File: config.mk
export PLATFORM = ihp-sg13g2
export DESIGN_NAME = spi_slave_shifter
export DESIGN_NICKNAME = d
export VERILOG_FILES = /design/src/rtl/spi_pkg.sv /design/src/rtl/spi_tx_holding_buf.sv /design/src/rtl/spi_slave_shifter.sv
export SDC_FILE = /design/constraint.sdc
export NUM_CORES = 1
export LEC_CHECK = 0
export ABC_AREA = 1
export BUFFER_PORTS_ARGS = -buffer_cell sg13g2_buf_2
export CORE_UTILIZATION = 40
export DETAILED_ROUTE_END_ITERATION = 16
export SLEW_MARGIN = 20
export SYNTH_ARGS = -nofsm -noshare
export SYNTH_HDL_FRONTEND = slang
export SYNTH_HIERARCHICAL = 1
export SYNTH_SLANG_ARGS = --single-unit
export TNS_END_PERCENT = 1
File: constraint.sdc
create_clock -name clk -period 0.9 [get_ports clk]
set_input_delay 0.045 -clock clk [delete_from_list [all_inputs] [get_ports clk]]
set_output_delay 0.045 -clock clk [all_outputs]
set_load 0.01 [all_outputs]
File: src/rtl/spi_pkg.sv
// spi_pkg: shared state encoding and default word parameters for the SPI slave shifter
package spi_pkg;
  typedef enum logic {IDLE, ACTIVE} state_t;
  localparam int DATA_W_DEF = 8;
  localparam int IDLE_WORD_DEF = 'hFF;
endpackage

File: src/rtl/spi_tx_holding_buf.sv
// spi_tx_holding_buf: single-entry tx word register; accepts on tx_valid&tx_ready, emptied by pop, same-cycle pop+accept keeps the new word
module spi_tx_holding_buf #(
  parameter int DATA_W = 8
) (
  input  logic              clk,
  input  logic              reset,
  input  logic [DATA_W-1:0] tx_data,
  input  logic              tx_valid,
  output logic              tx_ready,
  input  logic              pop,
  output logic [DATA_W-1:0] buf_data,
  output logic              buf_full
);
  logic accept;
  assign tx_ready = ~buf_full;
  assign accept = tx_valid & tx_ready;
  always_ff @(posedge clk) begin
    if (reset) begin
      buf_full <= 1'b0;
      buf_data <= '0;
    end else begin
      buf_full <= accept ? 1'b1 : pop ? 1'b0 : buf_full;
      buf_data <= accept ? tx_data : buf_data;
    end
  end
endmodule

File: src/rtl/spi_slave_shifter.sv
// spi_slave_shifter: mode-0 SPI slave shifter on clk-domain sck/cs edge pulses; mosi->rx_data/rx_valid, tx_data/tx_valid/tx_ready->miso/miso_oe, tx_underrun/frame_abort status pulses
module spi_slave_shifter
  import spi_pkg::*;
#(
  parameter int DATA_W = DATA_W_DEF,
  parameter bit MSB_FIRST = 1'b1,
  parameter logic [DATA_W-1:0] IDLE_WORD = DATA_W'(IDLE_WORD_DEF)
) (
  input  logic              clk,
  input  logic              reset,
  input  logic              sck_rise,
  input  logic              sck_fall,
  input  logic              cs_fall,
  input  logic              cs_rise,
  input  logic              mosi,
  output logic              miso,
  output logic              miso_oe,
  input  logic [DATA_W-1:0] tx_data,
  input  logic              tx_valid,
  output logic              tx_ready,
  output logic [DATA_W-1:0] rx_data,
  output logic              rx_valid,
  output logic              tx_underrun,
  output logic              frame_abort
);
  localparam int CW = $clog2(DATA_W);
  state_t state, state_n;
  logic [CW-1:0] bit_cnt;
  logic [DATA_W-1:0] rx_shift, tx_shift, rx_next, tx_next, buf_data, load_word;
  logic reload_pending, buf_full, active, cs_evt, rise, fall, load, shift, last_bit;
  spi_tx_holding_buf #(.DATA_W(DATA_W)) u_buf (
    .clk(clk),
    .reset(reset),
    .tx_data(tx_data),
    .tx_valid(tx_valid),
    .tx_ready(tx_ready),
    .pop(load),
    .buf_data(buf_data),
    .buf_full(buf_full)
  );
  always_comb begin
    state_n = state;
    state_n = cs_rise ? IDLE : cs_fall ? ACTIVE : state;
  end
  always_ff @(posedge clk) begin
    if (reset) state <= IDLE;
    else state <= state_n;
  end
  assign active = state == ACTIVE;
  assign cs_evt = cs_rise | cs_fall;
  assign rise = active & sck_rise & ~sck_fall & ~cs_evt;
  assign fall = active & sck_fall & ~sck_rise & ~cs_evt;
  assign load = (cs_fall & ~cs_rise) | (fall & reload_pending);
  assign shift = fall & ~reload_pending;
  assign last_bit = bit_cnt == CW'(DATA_W - 1);
  assign load_word = buf_full ? buf_data : IDLE_WORD;
  assign rx_next = MSB_FIRST ? {rx_shift[DATA_W-2:0], mosi} : {mosi, rx_shift[DATA_W-1:1]};
  assign tx_next = load ? load_word : MSB_FIRST ? tx_shift << 1 : tx_shift >> 1;
  assign miso = active & (MSB_FIRST ? tx_shift[DATA_W-1] : tx_shift[0]);
  assign miso_oe = active;
  always_ff @(posedge clk) begin
    if (reset) begin
      bit_cnt        <= '0;
      rx_shift       <= '0;
      tx_shift       <= '0;
      reload_pending <= 1'b0;
      rx_data        <= '0;
      rx_valid       <= 1'b0;
      tx_underrun    <= 1'b0;
      frame_abort    <= 1'b0;
    end else begin
      bit_cnt        <= cs_evt ? '0 : rise ? (last_bit ? '0 : bit_cnt + 1'b1) : bit_cnt;
      rx_shift       <= cs_evt ? '0 : rise ? rx_next : rx_shift;
      tx_shift       <= (load | shift) ? tx_next : tx_shift;
      reload_pending <= cs_evt ? 1'b0 : (rise & last_bit) ? 1'b1 : load ? 1'b0 : reload_pending;
      rx_data        <= (rise & last_bit) ? rx_next : rx_data;
      rx_valid       <= rise & last_bit;
      tx_underrun    <= load & ~buf_full;
      frame_abort    <= cs_rise & active & (bit_cnt != '0);
    end
  end
endmodule

Word-level counts from Yosys, hierarchy flattened:

Cells that the tools add are included.
Widths: inputs -> output; s select.

* logic and storage cells: 48
* flip-flop bits (word level): 40
* bits of input ports: 16

* reductions and logical operators: 5
* equality and inequality tests: 1
* mux-type cells: 6
* add/sub/neg operators: 1
* bitwise logic cells: 24

Operators with widths (count)
* $mux 8: 2
* $and 1x1->1: 15
* $not 1->1: 6
* $reduce_bool 2->1: 2
* $reduce_or 2->1: 2
* $add 3x1->3 const B: 1
* $eq 3x3->1 const B: 1
* $mux 1: 3
* $mux 3: 1
* $or 1x1->1: 3
* $reduce_bool 3->1: 1

Longest topological paths before layout:

Gate-level depths: netlist (run 1).

* word-level depth: 7
* mapped depth: 9

Cells and area by module:

The synthesis (run 1) kept the hierarchy.

Modules (own cells, without submodules)
* spi_slave_shifter: sequential area each 1518.7 um^2, area each 2748.8 um^2, cells an instance 178, instances 1
* spi_tx_holding_buf: sequential area each 440.9 um^2, area each 821.9 um^2, cells an instance 57, instances 1

Least setup slack after synthesis (run 1):

OpenSTA, ideal clock, no wires.

* path kind: register to register
* start: register state, in the netlist miso_oe
* end: register u_buf.buf_full
* path buffers: 1
* cell stages (with the launch flop): 10
* period minus slack after synthesis: 958 ps
* arrival: 834 ps
* slack: -58 ps
* required time: 777 ps
* path through: dfrbpq_1 > inv_4 > nor2_2 > nand2_2 > nand2_1 > buf_4 > nand2_1 > inv_1 > nand2b_1 > a21oi_1

* longest elaborated chain between the ends: 6

RTL lines
* from (decl): line spi_slave_shifter.sv:27 `state_t state, state_n;`
* from (signal assigned): line spi_slave_shifter.sv:47 `else state <= state_n;`
* $and 1x1->1 (3 in series): line spi_slave_shifter.sv:52 `assign fall = active & sck_fall & ~sck_rise & ~cs_evt;`
* $and 1x1->1: line spi_slave_shifter.sv:53 `assign load = (cs_fall & ~cs_rise) | (fall & reload_pending);`
* $or 1x1->1: line spi_slave_shifter.sv:53
* named net load: line spi_slave_shifter.sv:30 `logic reload_pending, buf_full, active, cs_evt, rise, fall, load, shift, last_bit;`
* $reduce_bool 2->1 (no line)
* to (signal assigned): line spi_tx_holding_buf.sv:22 `buf_full <= accept ? 1'b1 : pop ? 1'b0 : buf_full;`
* to (decl): line spi_tx_holding_buf.sv:12 `output logic buf_full`

The timed path passes the listed nets, and every way through them passes these cells.
A chain may end at the register's enable or synchronous reset.

Worst setup path in the final report (run 1):

* start: register state, in the netlist miso_oe
* end: register rx_shift[3]

* longest elaborated chain between the ends: 3

RTL lines
* $and 1x1->1 (3 in series): line spi_slave_shifter.sv:51 `assign rise = active & sck_rise & ~sck_fall & ~cs_evt;`
* to (signal assigned): line spi_slave_shifter.sv:73 `rx_shift <= cs_evt ? '0 : rise ? rx_next : rx_shift;`
* to (decl): line spi_slave_shifter.sv:29 `logic [DATA_W-1:0] rx_shift, tx_shift, rx_next, tx_next, buf_data, load_word;`

No other way between the ends.

==> results.ini, run 1 <==
[route]
detailroute.via_count=1669
detail_route.iter0.violations=83
route.detailed.drc=0
viasPerCell=4.84
route.antenna.remaining_nets=0
route.final.wire_length_um=5730
drt-wirelength-per-cell_um=16.6
firstDrtPassIters=4

[clocking]
clk_latency_ns=0.23
clock_tree.root_cell=buf_4
clock_tree.htree_level_count=3
clock_pin_slew_on_the_worst_setup_and_hold_paths_ns=0.04
cts_sink_count=40
ctsLongestPathBuffers=2
clock_tree_from_tritoncts=done
cts-buffers-inserted=9

[grt]
antenna_found_initial=0
grtUsageTotal=0.0504
maximum_number_of_pins_on_one_net_before_global_route_repair=9
first_global_vias=1706
grt_first_pass_wirelength_um=9170
overflow=0

[placed_design]
post-place-ws_ns=-0.00285
numPortBuffers=29
dpl.cell_count=320
place_hpwl_um=4460
weighted_congestion_reported_at_the_end_of_routability_driven_placement=0.459
detailed_place.area_um2=4260

[worst_hold_path]
worstHoldPathCells=3
min-delay-start=mosi
holdCritPathClass=in -> reg
destination_of_the_worst_hold_path=rx_data[0]

[floorplan]
taps=0
design.die.area_um2=16800
start_util=0.418
fp.dieH_um=129
std_cell_rows=24
io_pins=30
die_w_um=129
core_region_area_um2=8530

[layout]
design.final.nets=356
antennaDiodeCount=0
postLayoutCellArea_um2=4540
finish.cell_count_without_fillers=345
fraction_of_layout_instances_using_a_drive_strength_above_1=0.203
area_growth_pct=27.2

[sta]
finalSetupViolCount=0
fanout_violations=0
max-slew-margin-rel=0.915
hold_viol=0
timing.clock.skew_ns=0.00459
max_freq_mhz=1120
final_critical_path_setup_slack_ns=0.00572
finalMaxSlewViolations=0
min_period_over_period=0.994
rsz0062_at_grt=true
worst-slew-pin-transition_ns=0.213
period_needed_ns=0.894

[setup_path]
critical_path_peak_fanout=8
cp.arrival_ns=1.00
worstReg2RegEnd=rx_shift[3]
worst-setup-path-type=reg -> reg
worst_r2r_startpoint=miso_oe
crit_path_end_kind=flop
reg2reg_setup_slack_ns=0.006
rr_worst_depth=7
worst_endpoint_required_time_ns=1.01
critPathLaunchType=flop

[job]
max_cap_viol_count=0

[synthesis]
synth_top_cell_area_share=0.549
post_synth_num_cell_types=20
yosys.area.top_type=dfrbpq_1
yosys_most_used_dff=dfrbpq_1
synth_cells=235
synth_seq_area_share=0.549
most_common_cell_in_the_synthesized_netlist=dfrbpq_1
synth.cells.most_frequent=dfrbpq_1 (40), nand2_1 (39), inv_1 (29)
ys_seq_elements=40
synthesis.yosys.warnings=4
synth_area_um2=3570
synthesis.area_per_instance_um2=15.2
synth.area.top_cells=dfrbpq_1 (55%), nand2_1 (7.9%), a21oi_1 (6.1%)

[run_status]
outcome=complete, no violations

[power_and_ir_drop]
power_density_nw_per_um2=789
report.power.total_w=0.00358
leakage_nw=265
worst_ir_drop_vdd_mv=5.34

-- worst max-delay path by stage --
stage | end | slack (ns) | from
2_1_floorplan | u_buf/buf_full | 0.02 | miso_oe
3_3_place_gp | rx_data[5] | 0.03 | miso_oe
3_5_place_dp | rx_data[5] | -0.003 | miso_oe
4_1_cts | rx_shift[2] | -0.006 | miso_oe
5_1_grt | tx_shift[6] | -0.09 | miso_oe
6_report | rx_shift[3] | 0.006 | miso_oe
-- layer usage --
layer | global-route usage | up-vias | routed length, um
Metal2 | 0.118 | 703 | 2980
Metal5 | 0 | - | 0
Metal4 | 0 | 0 | 48
Metal3 | 0.0865 | 18 | 2710
Metal1 | - | 948 | -
-- where the power goes --
part	internal [W]	total, W	switching (W)
Clock	0.000453	0.000862	0.000409
Sequential	0.00246	0.00249	0.0000218
Combinational	0.000103	0.000236	0.000133
Total	0.00302	0.00358	0.000564
-- placed cells by master (no fill, tap or decap), types with 2 or more instances in the layout --
master / synthesis / routed
inv_1: 29 / 29
buf_8: 0 / 2
nor2_1: 15 / 15
buf_1: 2 / 28
tiehi: 2 / 40
nand2_1: 39 / 37
inv_4: 3 / 3
nand2_2: 5 / 7
nor3_1: 2 / 2
nor2b_1: 12 / 12
nand2b_1: 10 / 10
buf_2: 2 / 37
nor2_2: 5 / 5
a21oi_1: 24 / 24
buf_4: 3 / 11
o21ai_1: 13 / 13
nand3_1: 24 / 24
inv_2: 2 / 2
nor3_2: 2 / 2
dfrbpq_1: 40 / 39
-- kinds of logic after synthesis --
group | Yosys count | share of synthesized area
AND/OR/NAND/NOR | 115 | 0.274
buffers and inverters | 41 | 0.0788
flip-flops | 40 | 0.549
other | 2 | 0.00407
AO/OA/AOI/OAI | 37 | 0.0940
-- worst max-delay path, cell delays in order (launching register included) --
cell and delay (ns):
dfrbpq_2 0.20, inv_4 0.03, nor2_2 0.08, nand3_1 0.13, buf_4 0.13, buf_2 0.09, o21ai_1 0.09, a21oi_1 0.04
-- per-stage QoR --
step | utilization | hold WS, ns | setup TNS (ns)
detailed placement | 0.499 | 0.218 | -0.00285
CTS | 0.524 | 0.0124 | -0.00659
finish | 0.532 | 0.0107 | 0
global placement | 0.499 | 0.216 | 0
global route | 0.532 | 0.000160 | -1.31
floorplan | - | 0.0977 | 0
-- cell type report --
cell class / count / area [um2]
fillers: 510 / 3990
flip-flops and latches: 40 / 1960
multi-input cells: 152 / 1320
repair buffers: 63 / 581
tie cells: 40 / 290
inverters: 34 / 205
clock buffers: 16 / 181
-- sequential cells by signal, indices dropped and copies added (netlist names) --
name	cells
rx_data	8
frame_abort	1
rx_shift	7
tx_underrun	1
rx_valid	1
tx_shift	8
u_buf/buf_data	8
miso_oe	1
reload_pending	1
u_buf/buf_full	1
bit_cnt	3
-- what timing repair did --
action                                  CTS  global route
endpoints found under the setup margin    8            23
pin swaps                                 1            10
hold buffers                              1             0
setup buffers                             2             6
hold endpoints to repair                  1             0
gates resized for setup                   0             8
No activity file was read; power rests on OpenSTA's default activity.
==> inputs of run 2 (changes only) <==
- CORE_UTILIZATION: 40 -> 51
- PLACE_DENSITY: not set -> 0.77
- SKIP_LAST_GASP: not set -> 1
==> run 2 against run 1 <==
- the run now ends with negative setup slack unresolved
- clock skew fell by 0.00070 ns
- non-clock buffer count fell by 6
- die area fell by 16%
- routed wire length rose by 2.7%
- critical path depth did not move
- highest routed layer unchanged
==> results.ini, run 2 (same netlist as run 1, synthesis figures left out) <==
[run_status]
outcome=finished, violations left
violations_in_the_final_reports=negative setup slack

[route]
viasPerCell=4.91
route.detailed.drc=0
drt-wirelength-per-cell_um=17.4
route.antenna.remaining_nets=0
detailroute.via_count=1664
detail_route.iter0.violations=82
firstDrtPassIters=4
route.final.wire_length_um=5880

[layout]
layout_common_cells=tiehi (40), dfrbpq_1 (39), nand2_1 (38)
fraction_of_layout_instances_using_a_drive_strength_above_1=0.192
final_util=0.683
area_growth_pct=26.1
layout_top_registers=rx_data x8, tx_shift x8, u_buf/buf_data x8
mostFrequentLayoutCell=tiehi
design.final.nets=350
antennaDiodeCount=0
layout.filler_cells=339

[floorplan]
fp.dieH_um=119
taps=0
design.die.area_um2=14100
core_region_area_um2=6590
std_cell_rows=21
start_util=0.542
die_w_um=119
io_pins=30

[sta]
fanout_violations=0
timing.clock.skew_ns=0.00389
period_needed_ns=0.952
finalSetupViolCount=18
whs_ns=0.0190
worst-slew-pin-transition_ns=0.176
finalMaxSlewViolations=0
min_period_over_period=1.06
max-slew-margin-rel=0.930
finalSetupTns_ns=-0.391
rsz0062_at_grt=true
final_critical_path_setup_slack_ns=-0.0523
hold_viol=0
max_freq_mhz=1050

[grt]
gr-usage-metal4=0
maximum_number_of_pins_on_one_net_before_global_route_repair=9
first_global_vias=1715
grt_first_pass_wirelength_um=9330
grtUsageTotal=0.0597
antenna_found_initial=0
metal3_usage=0.0941
overflow=0
grt_util_metal2=0.152
globalRoute.busiestLayer=Metal2

[clocking]
cts-buffers-inserted=9
clock_tree_from_tritoncts=done
clk_latency_ns=0.22
clock_tree.root_cell=buf_4
cts_sink_count=40
clock_tree.htree_level_count=3
clock_pin_slew_on_the_worst_setup_and_hold_paths_ns=0.04
ctsLongestPathBuffers=2

[setup_path]
worst_endpoint_required_time_ns=1.00
worst-setup-path-type=reg -> reg
critical_path_peak_fanout=3
crit_path_end_kind=flop
cp.arrival_ns=1.05
critPathLaunchType=flop

[worst_hold_path]
holdCritPathClass=in -> reg

[placed_design]
post-place-ws_ns=0.00785
numPortBuffers=29
weighted_congestion_reported_at_the_end_of_routability_driven_placement=0.473
place_hpwl_um=4390

[power_and_ir_drop]
power_density_nw_per_um2=793
leakage_nw=149
worst_ir_drop_vdd_mv=5.27

[job]
max_cap_viol_count=0

-- run 2: cell count changes in the layout (fill, tap and decap cells not counted) --
cell and change:
nor2b_1 -1, buf_1 -1, nand2_2 -1, buf_2 -6, nor2b_2 +1, buf_8 +1, nand2_1 +1
-- run 2: worst max-delay path, cell delays in order, from the launching register on --
cell      delay [ns]
dfrbpq_2        0.21
inv_4           0.03
nor2_2          0.08
nand3_1         0.16
buf_1           0.12
nor2b_2         0.08
nand2_1         0.09
a21oi_1         0.07
-- run 2: where the power goes --
group	internal (W)	switching (W)	total [W]
registers	0.00246	0.0000205	0.00248
logic	0.0000975	0.000134	0.000232
clock network	0.000454	0.000400	0.000854
total	0.00302	0.000554	0.00357
-- run 2: repair_timing --
item | CTS | global route
setup endpoints to repair | 9 | 17
hold buffers | 1 | 0
pin swaps | 0 | 4
hold endpoints to repair | 1 | 0
resized for setup | 2 | 1
setup buffers | 0 | 10
-- run 2: cell type report --
type                    instances  area (um2)  area share
flip-flops and latches         40        1960       0.436
clock buffers                  16         181      0.0403
multi-input cells             152        1320       0.294
repair buffers                 57         543       0.120
tie cells                      40         290      0.0645
inverters                      34         205      0.0455
-- run 2: worst paths after layout --
kind | from | end | slack (ns) | cells after the start
max | miso_oe | bit_cnt[2] | -0.05 | 7
min | mosi | rx_data[0] | 0.02 | 3
max reg2reg | miso_oe | bit_cnt[2] | -0.05 | 7
min reg2reg | miso_oe | frame_abort | 0.30 | 2
-- run 2: per-stage QoR --
stage               total power [W]  cells  area (um2)
finish                      0.00357    339        4500
global route                0.00370    339        4500
CTS                         0.00358    329        4430
detailed placement          0.00274    312        4210
global placement            0.00273    312        4210
floorplan                   0.00267    273        3860
-- run 2: routing by layer --
layer / up-vias / wire length, um
Metal4: 0 / 92
Metal5: - / 0
Metal1: 936 / -
Metal2: 704 / 3210
Metal3: 24 / 2580
==> inputs of run 3 (changes only) <==
- MAX_ROUTING_LAYER: not set -> Metal4
==> run 3 against run 2 <==
- the flow still finishes with violations (negative setup slack)
- flip-flop and latch count stayed put
- total power is 0.20% lower
- clock skew hardly changed
- register-to-register slack hardly changed
- first-iteration DRC count is 11% lower
- setup slack worse by 0.0019 ns
- clock-buffer cell count stayed put
- worst hold slack better by 0.0032 ns
- cell area stayed put
- non-clock buffer count stayed put
- core utilization stayed put
- critical path depth stayed put
- largest cell class unchanged
- largest power group unchanged
==> results.ini, run 3 (same netlist as run 1, synthesis figures left out) <==
[setup_path]
worst_endpoint_required_time_ns=1.00
timing.critical_path.cells=inv_4 > nor2_2 > nand3_1 > buf_1 > nor2b_2 > nand2_1 > a21oi_1
worst_path_largest_cell_delay_ns=0.21
crit_path_end_kind=flop
cp.arrival_ns=1.05
crit_family=simple AND/OR/NAND/NOR gates
critPathLaunchType=flop
critical_path_peak_fanout=3
worst-setup-path-type=reg -> reg
cp_num_buf_inv=2
crit_slowest_cell=dfrbpq_2

[layout]
mostFrequentLayoutCell=tiehi
area_growth_pct=26.1
design.final.nets=350
final_util=0.683
layout_common_cells=tiehi (40), dfrbpq_1 (39), nand2_1 (38)
antennaDiodeCount=0
fraction_of_layout_instances_using_a_drive_strength_above_1=0.192
layout.area.seq_um2=1960
layout_top_registers=rx_data x8, tx_shift x8, u_buf/buf_data x8
layout.filler_cells=339
multiInputGateArea_um2=1320

[grt]
maximum_number_of_pins_on_one_net_before_global_route_repair=9
first_global_vias=1729
grtUsageTotal=0.0826
antenna_found_initial=0
overflow=0
grt_first_pass_wirelength_um=9330

[floorplan]
std_cell_rows=21
taps=0
io_pins=30
start_util=0.542
design.die.area_um2=14100
die_w_um=119
core_region_area_um2=6590
fp.dieH_um=119

[sta]
period_needed_ns=0.954
min_period_over_period=1.06
fanout_violations=0
final_critical_path_setup_slack_ns=-0.0541
max-slew-margin-rel=0.928
max_freq_mhz=1050
timing.clock.skew_ns=0.00341
finalMaxSlewViolations=0
finalSetupViolCount=18
rsz0062_at_grt=true
hold_viol=0
worst-slew-pin-transition_ns=0.180

[route]
route.detailed.drc=0
metal2_wire_length_um=3110
route.final.wire_length_um=5890
detailroute.via_count=1669
viasPerCell=4.92
route.antenna.remaining_nets=0
detailroute.wirelength.metal3_um=2580
metal4WireLength_um=199
drt-wirelength-per-cell_um=17.4
maxUsedRoutingLayer=Metal4
firstDrtPassIters=4
detail_route.iter0.violations=73

[placed_design]
weighted_congestion_reported_at_the_end_of_routability_driven_placement=0.587
place_hpwl_um=4390
numPortBuffers=29

[clocking]
clock_pin_slew_on_the_worst_setup_and_hold_paths_ns=0.04
clock_tree_from_tritoncts=done
clk_latency_ns=0.22
cts-buffers-inserted=9
clock_tree.root_cell=buf_4
cts_sink_count=40
clock_tree.htree_level_count=3
ctsLongestPathBuffers=2

[worst_hold_path]
holdCritPathClass=in -> reg

[power_and_ir_drop]
power_density_nw_per_um2=791
worst_ir_drop_vdd_mv=5.25
leakage_nw=149
report.power.total_w=0.00356

[run_status]
outcome=finished, violations left
violations_in_the_final_reports=negative setup slack

[job]
max_cap_viol_count=0

run 3: cell counts in the layout (fill, tap and decap cells not counted):
Identical to the previous run, type by type.
run 3: metal layers:
layer,global-route usage,up-vias
Metal5,-,-
Metal4,0,0
Metal3,0.0949,32
Metal2,0.149,700
Metal1,-,937
run 3: final cells by class:
class | instances | area share
Sequential cell | 40 | 0.436
Multi-Input combinational cell | 152 | 0.294
Timing Repair Buffer | 57 | 0.120
Tie cell | 40 | 0.0645
Inverter | 34 | 0.0455
Clock buffer | 16 | 0.0403
run 3: final timing paths:
| check | slack, ns | cells past startpoint | end | start |
|---|---|---|---|---|
| hold reg to reg | 0.30 | 2 | rx_data[3] | rx_data[3] |
| setup reg to reg | -0.05 | 7 | bit_cnt[2] | miso_oe |
| hold / removal | 0.02 | 3 | rx_data[0] | mosi |
| setup / recovery | -0.05 | 7 | bit_cnt[2] | miso_oe |
run 3: worst register-to-register path, delay by kind of cell (launching register included):
| family | cells | stage delay (ns) |
|---|---|---|
| DFF | 1 | 0.21 |
| and+or+nand+nor | 4 | 0.41 |
| buffers and inverters | 2 | 0.15 |
| AOI/OAI and AO/OA | 1 | 0.07 |
run 3: what timing repair did:
action / 4_1_cts / 5_1_grt
hold endpoints to repair: 1 / 0
setup buffers: 0 / 10
setup endpoints to repair: 9 / 17
pin swaps: 0 / 4
gates resized for setup: 2 / 1
hold buffers: 1 / 0
run 3: report_power, final:
| part | total (W) | switching, W | internal (W) |
|---|---|---|---|
| Combinational | 0.000232 | 0.000135 | 0.0000975 |
| Clock | 0.000846 | 0.000392 | 0.000454 |
| Sequential | 0.00249 | 0.0000205 | 0.00246 |
run 3: stage by stage:
stage / setup TNS, ns / setup WS (ns) / area (um2) / instances / hold slack (ns)
3_5_place_dp: 0 / 0.00785 / 4210 / 312 / 0.206
3_3_place_gp: 0 / 0.0359 / 4210 / 312 / 0.206
5_1_grt: -1.75 / -0.103 / 4500 / 339 / 0.00561
6_report: -0.397 / -0.0541 / 4500 / 339 / 0.0222
4_1_cts: -0.0751 / -0.0153 / 4430 / 329 / 0.0120
2_1_floorplan: 0 / 0.0198 / 3860 / 273 / 0.0977
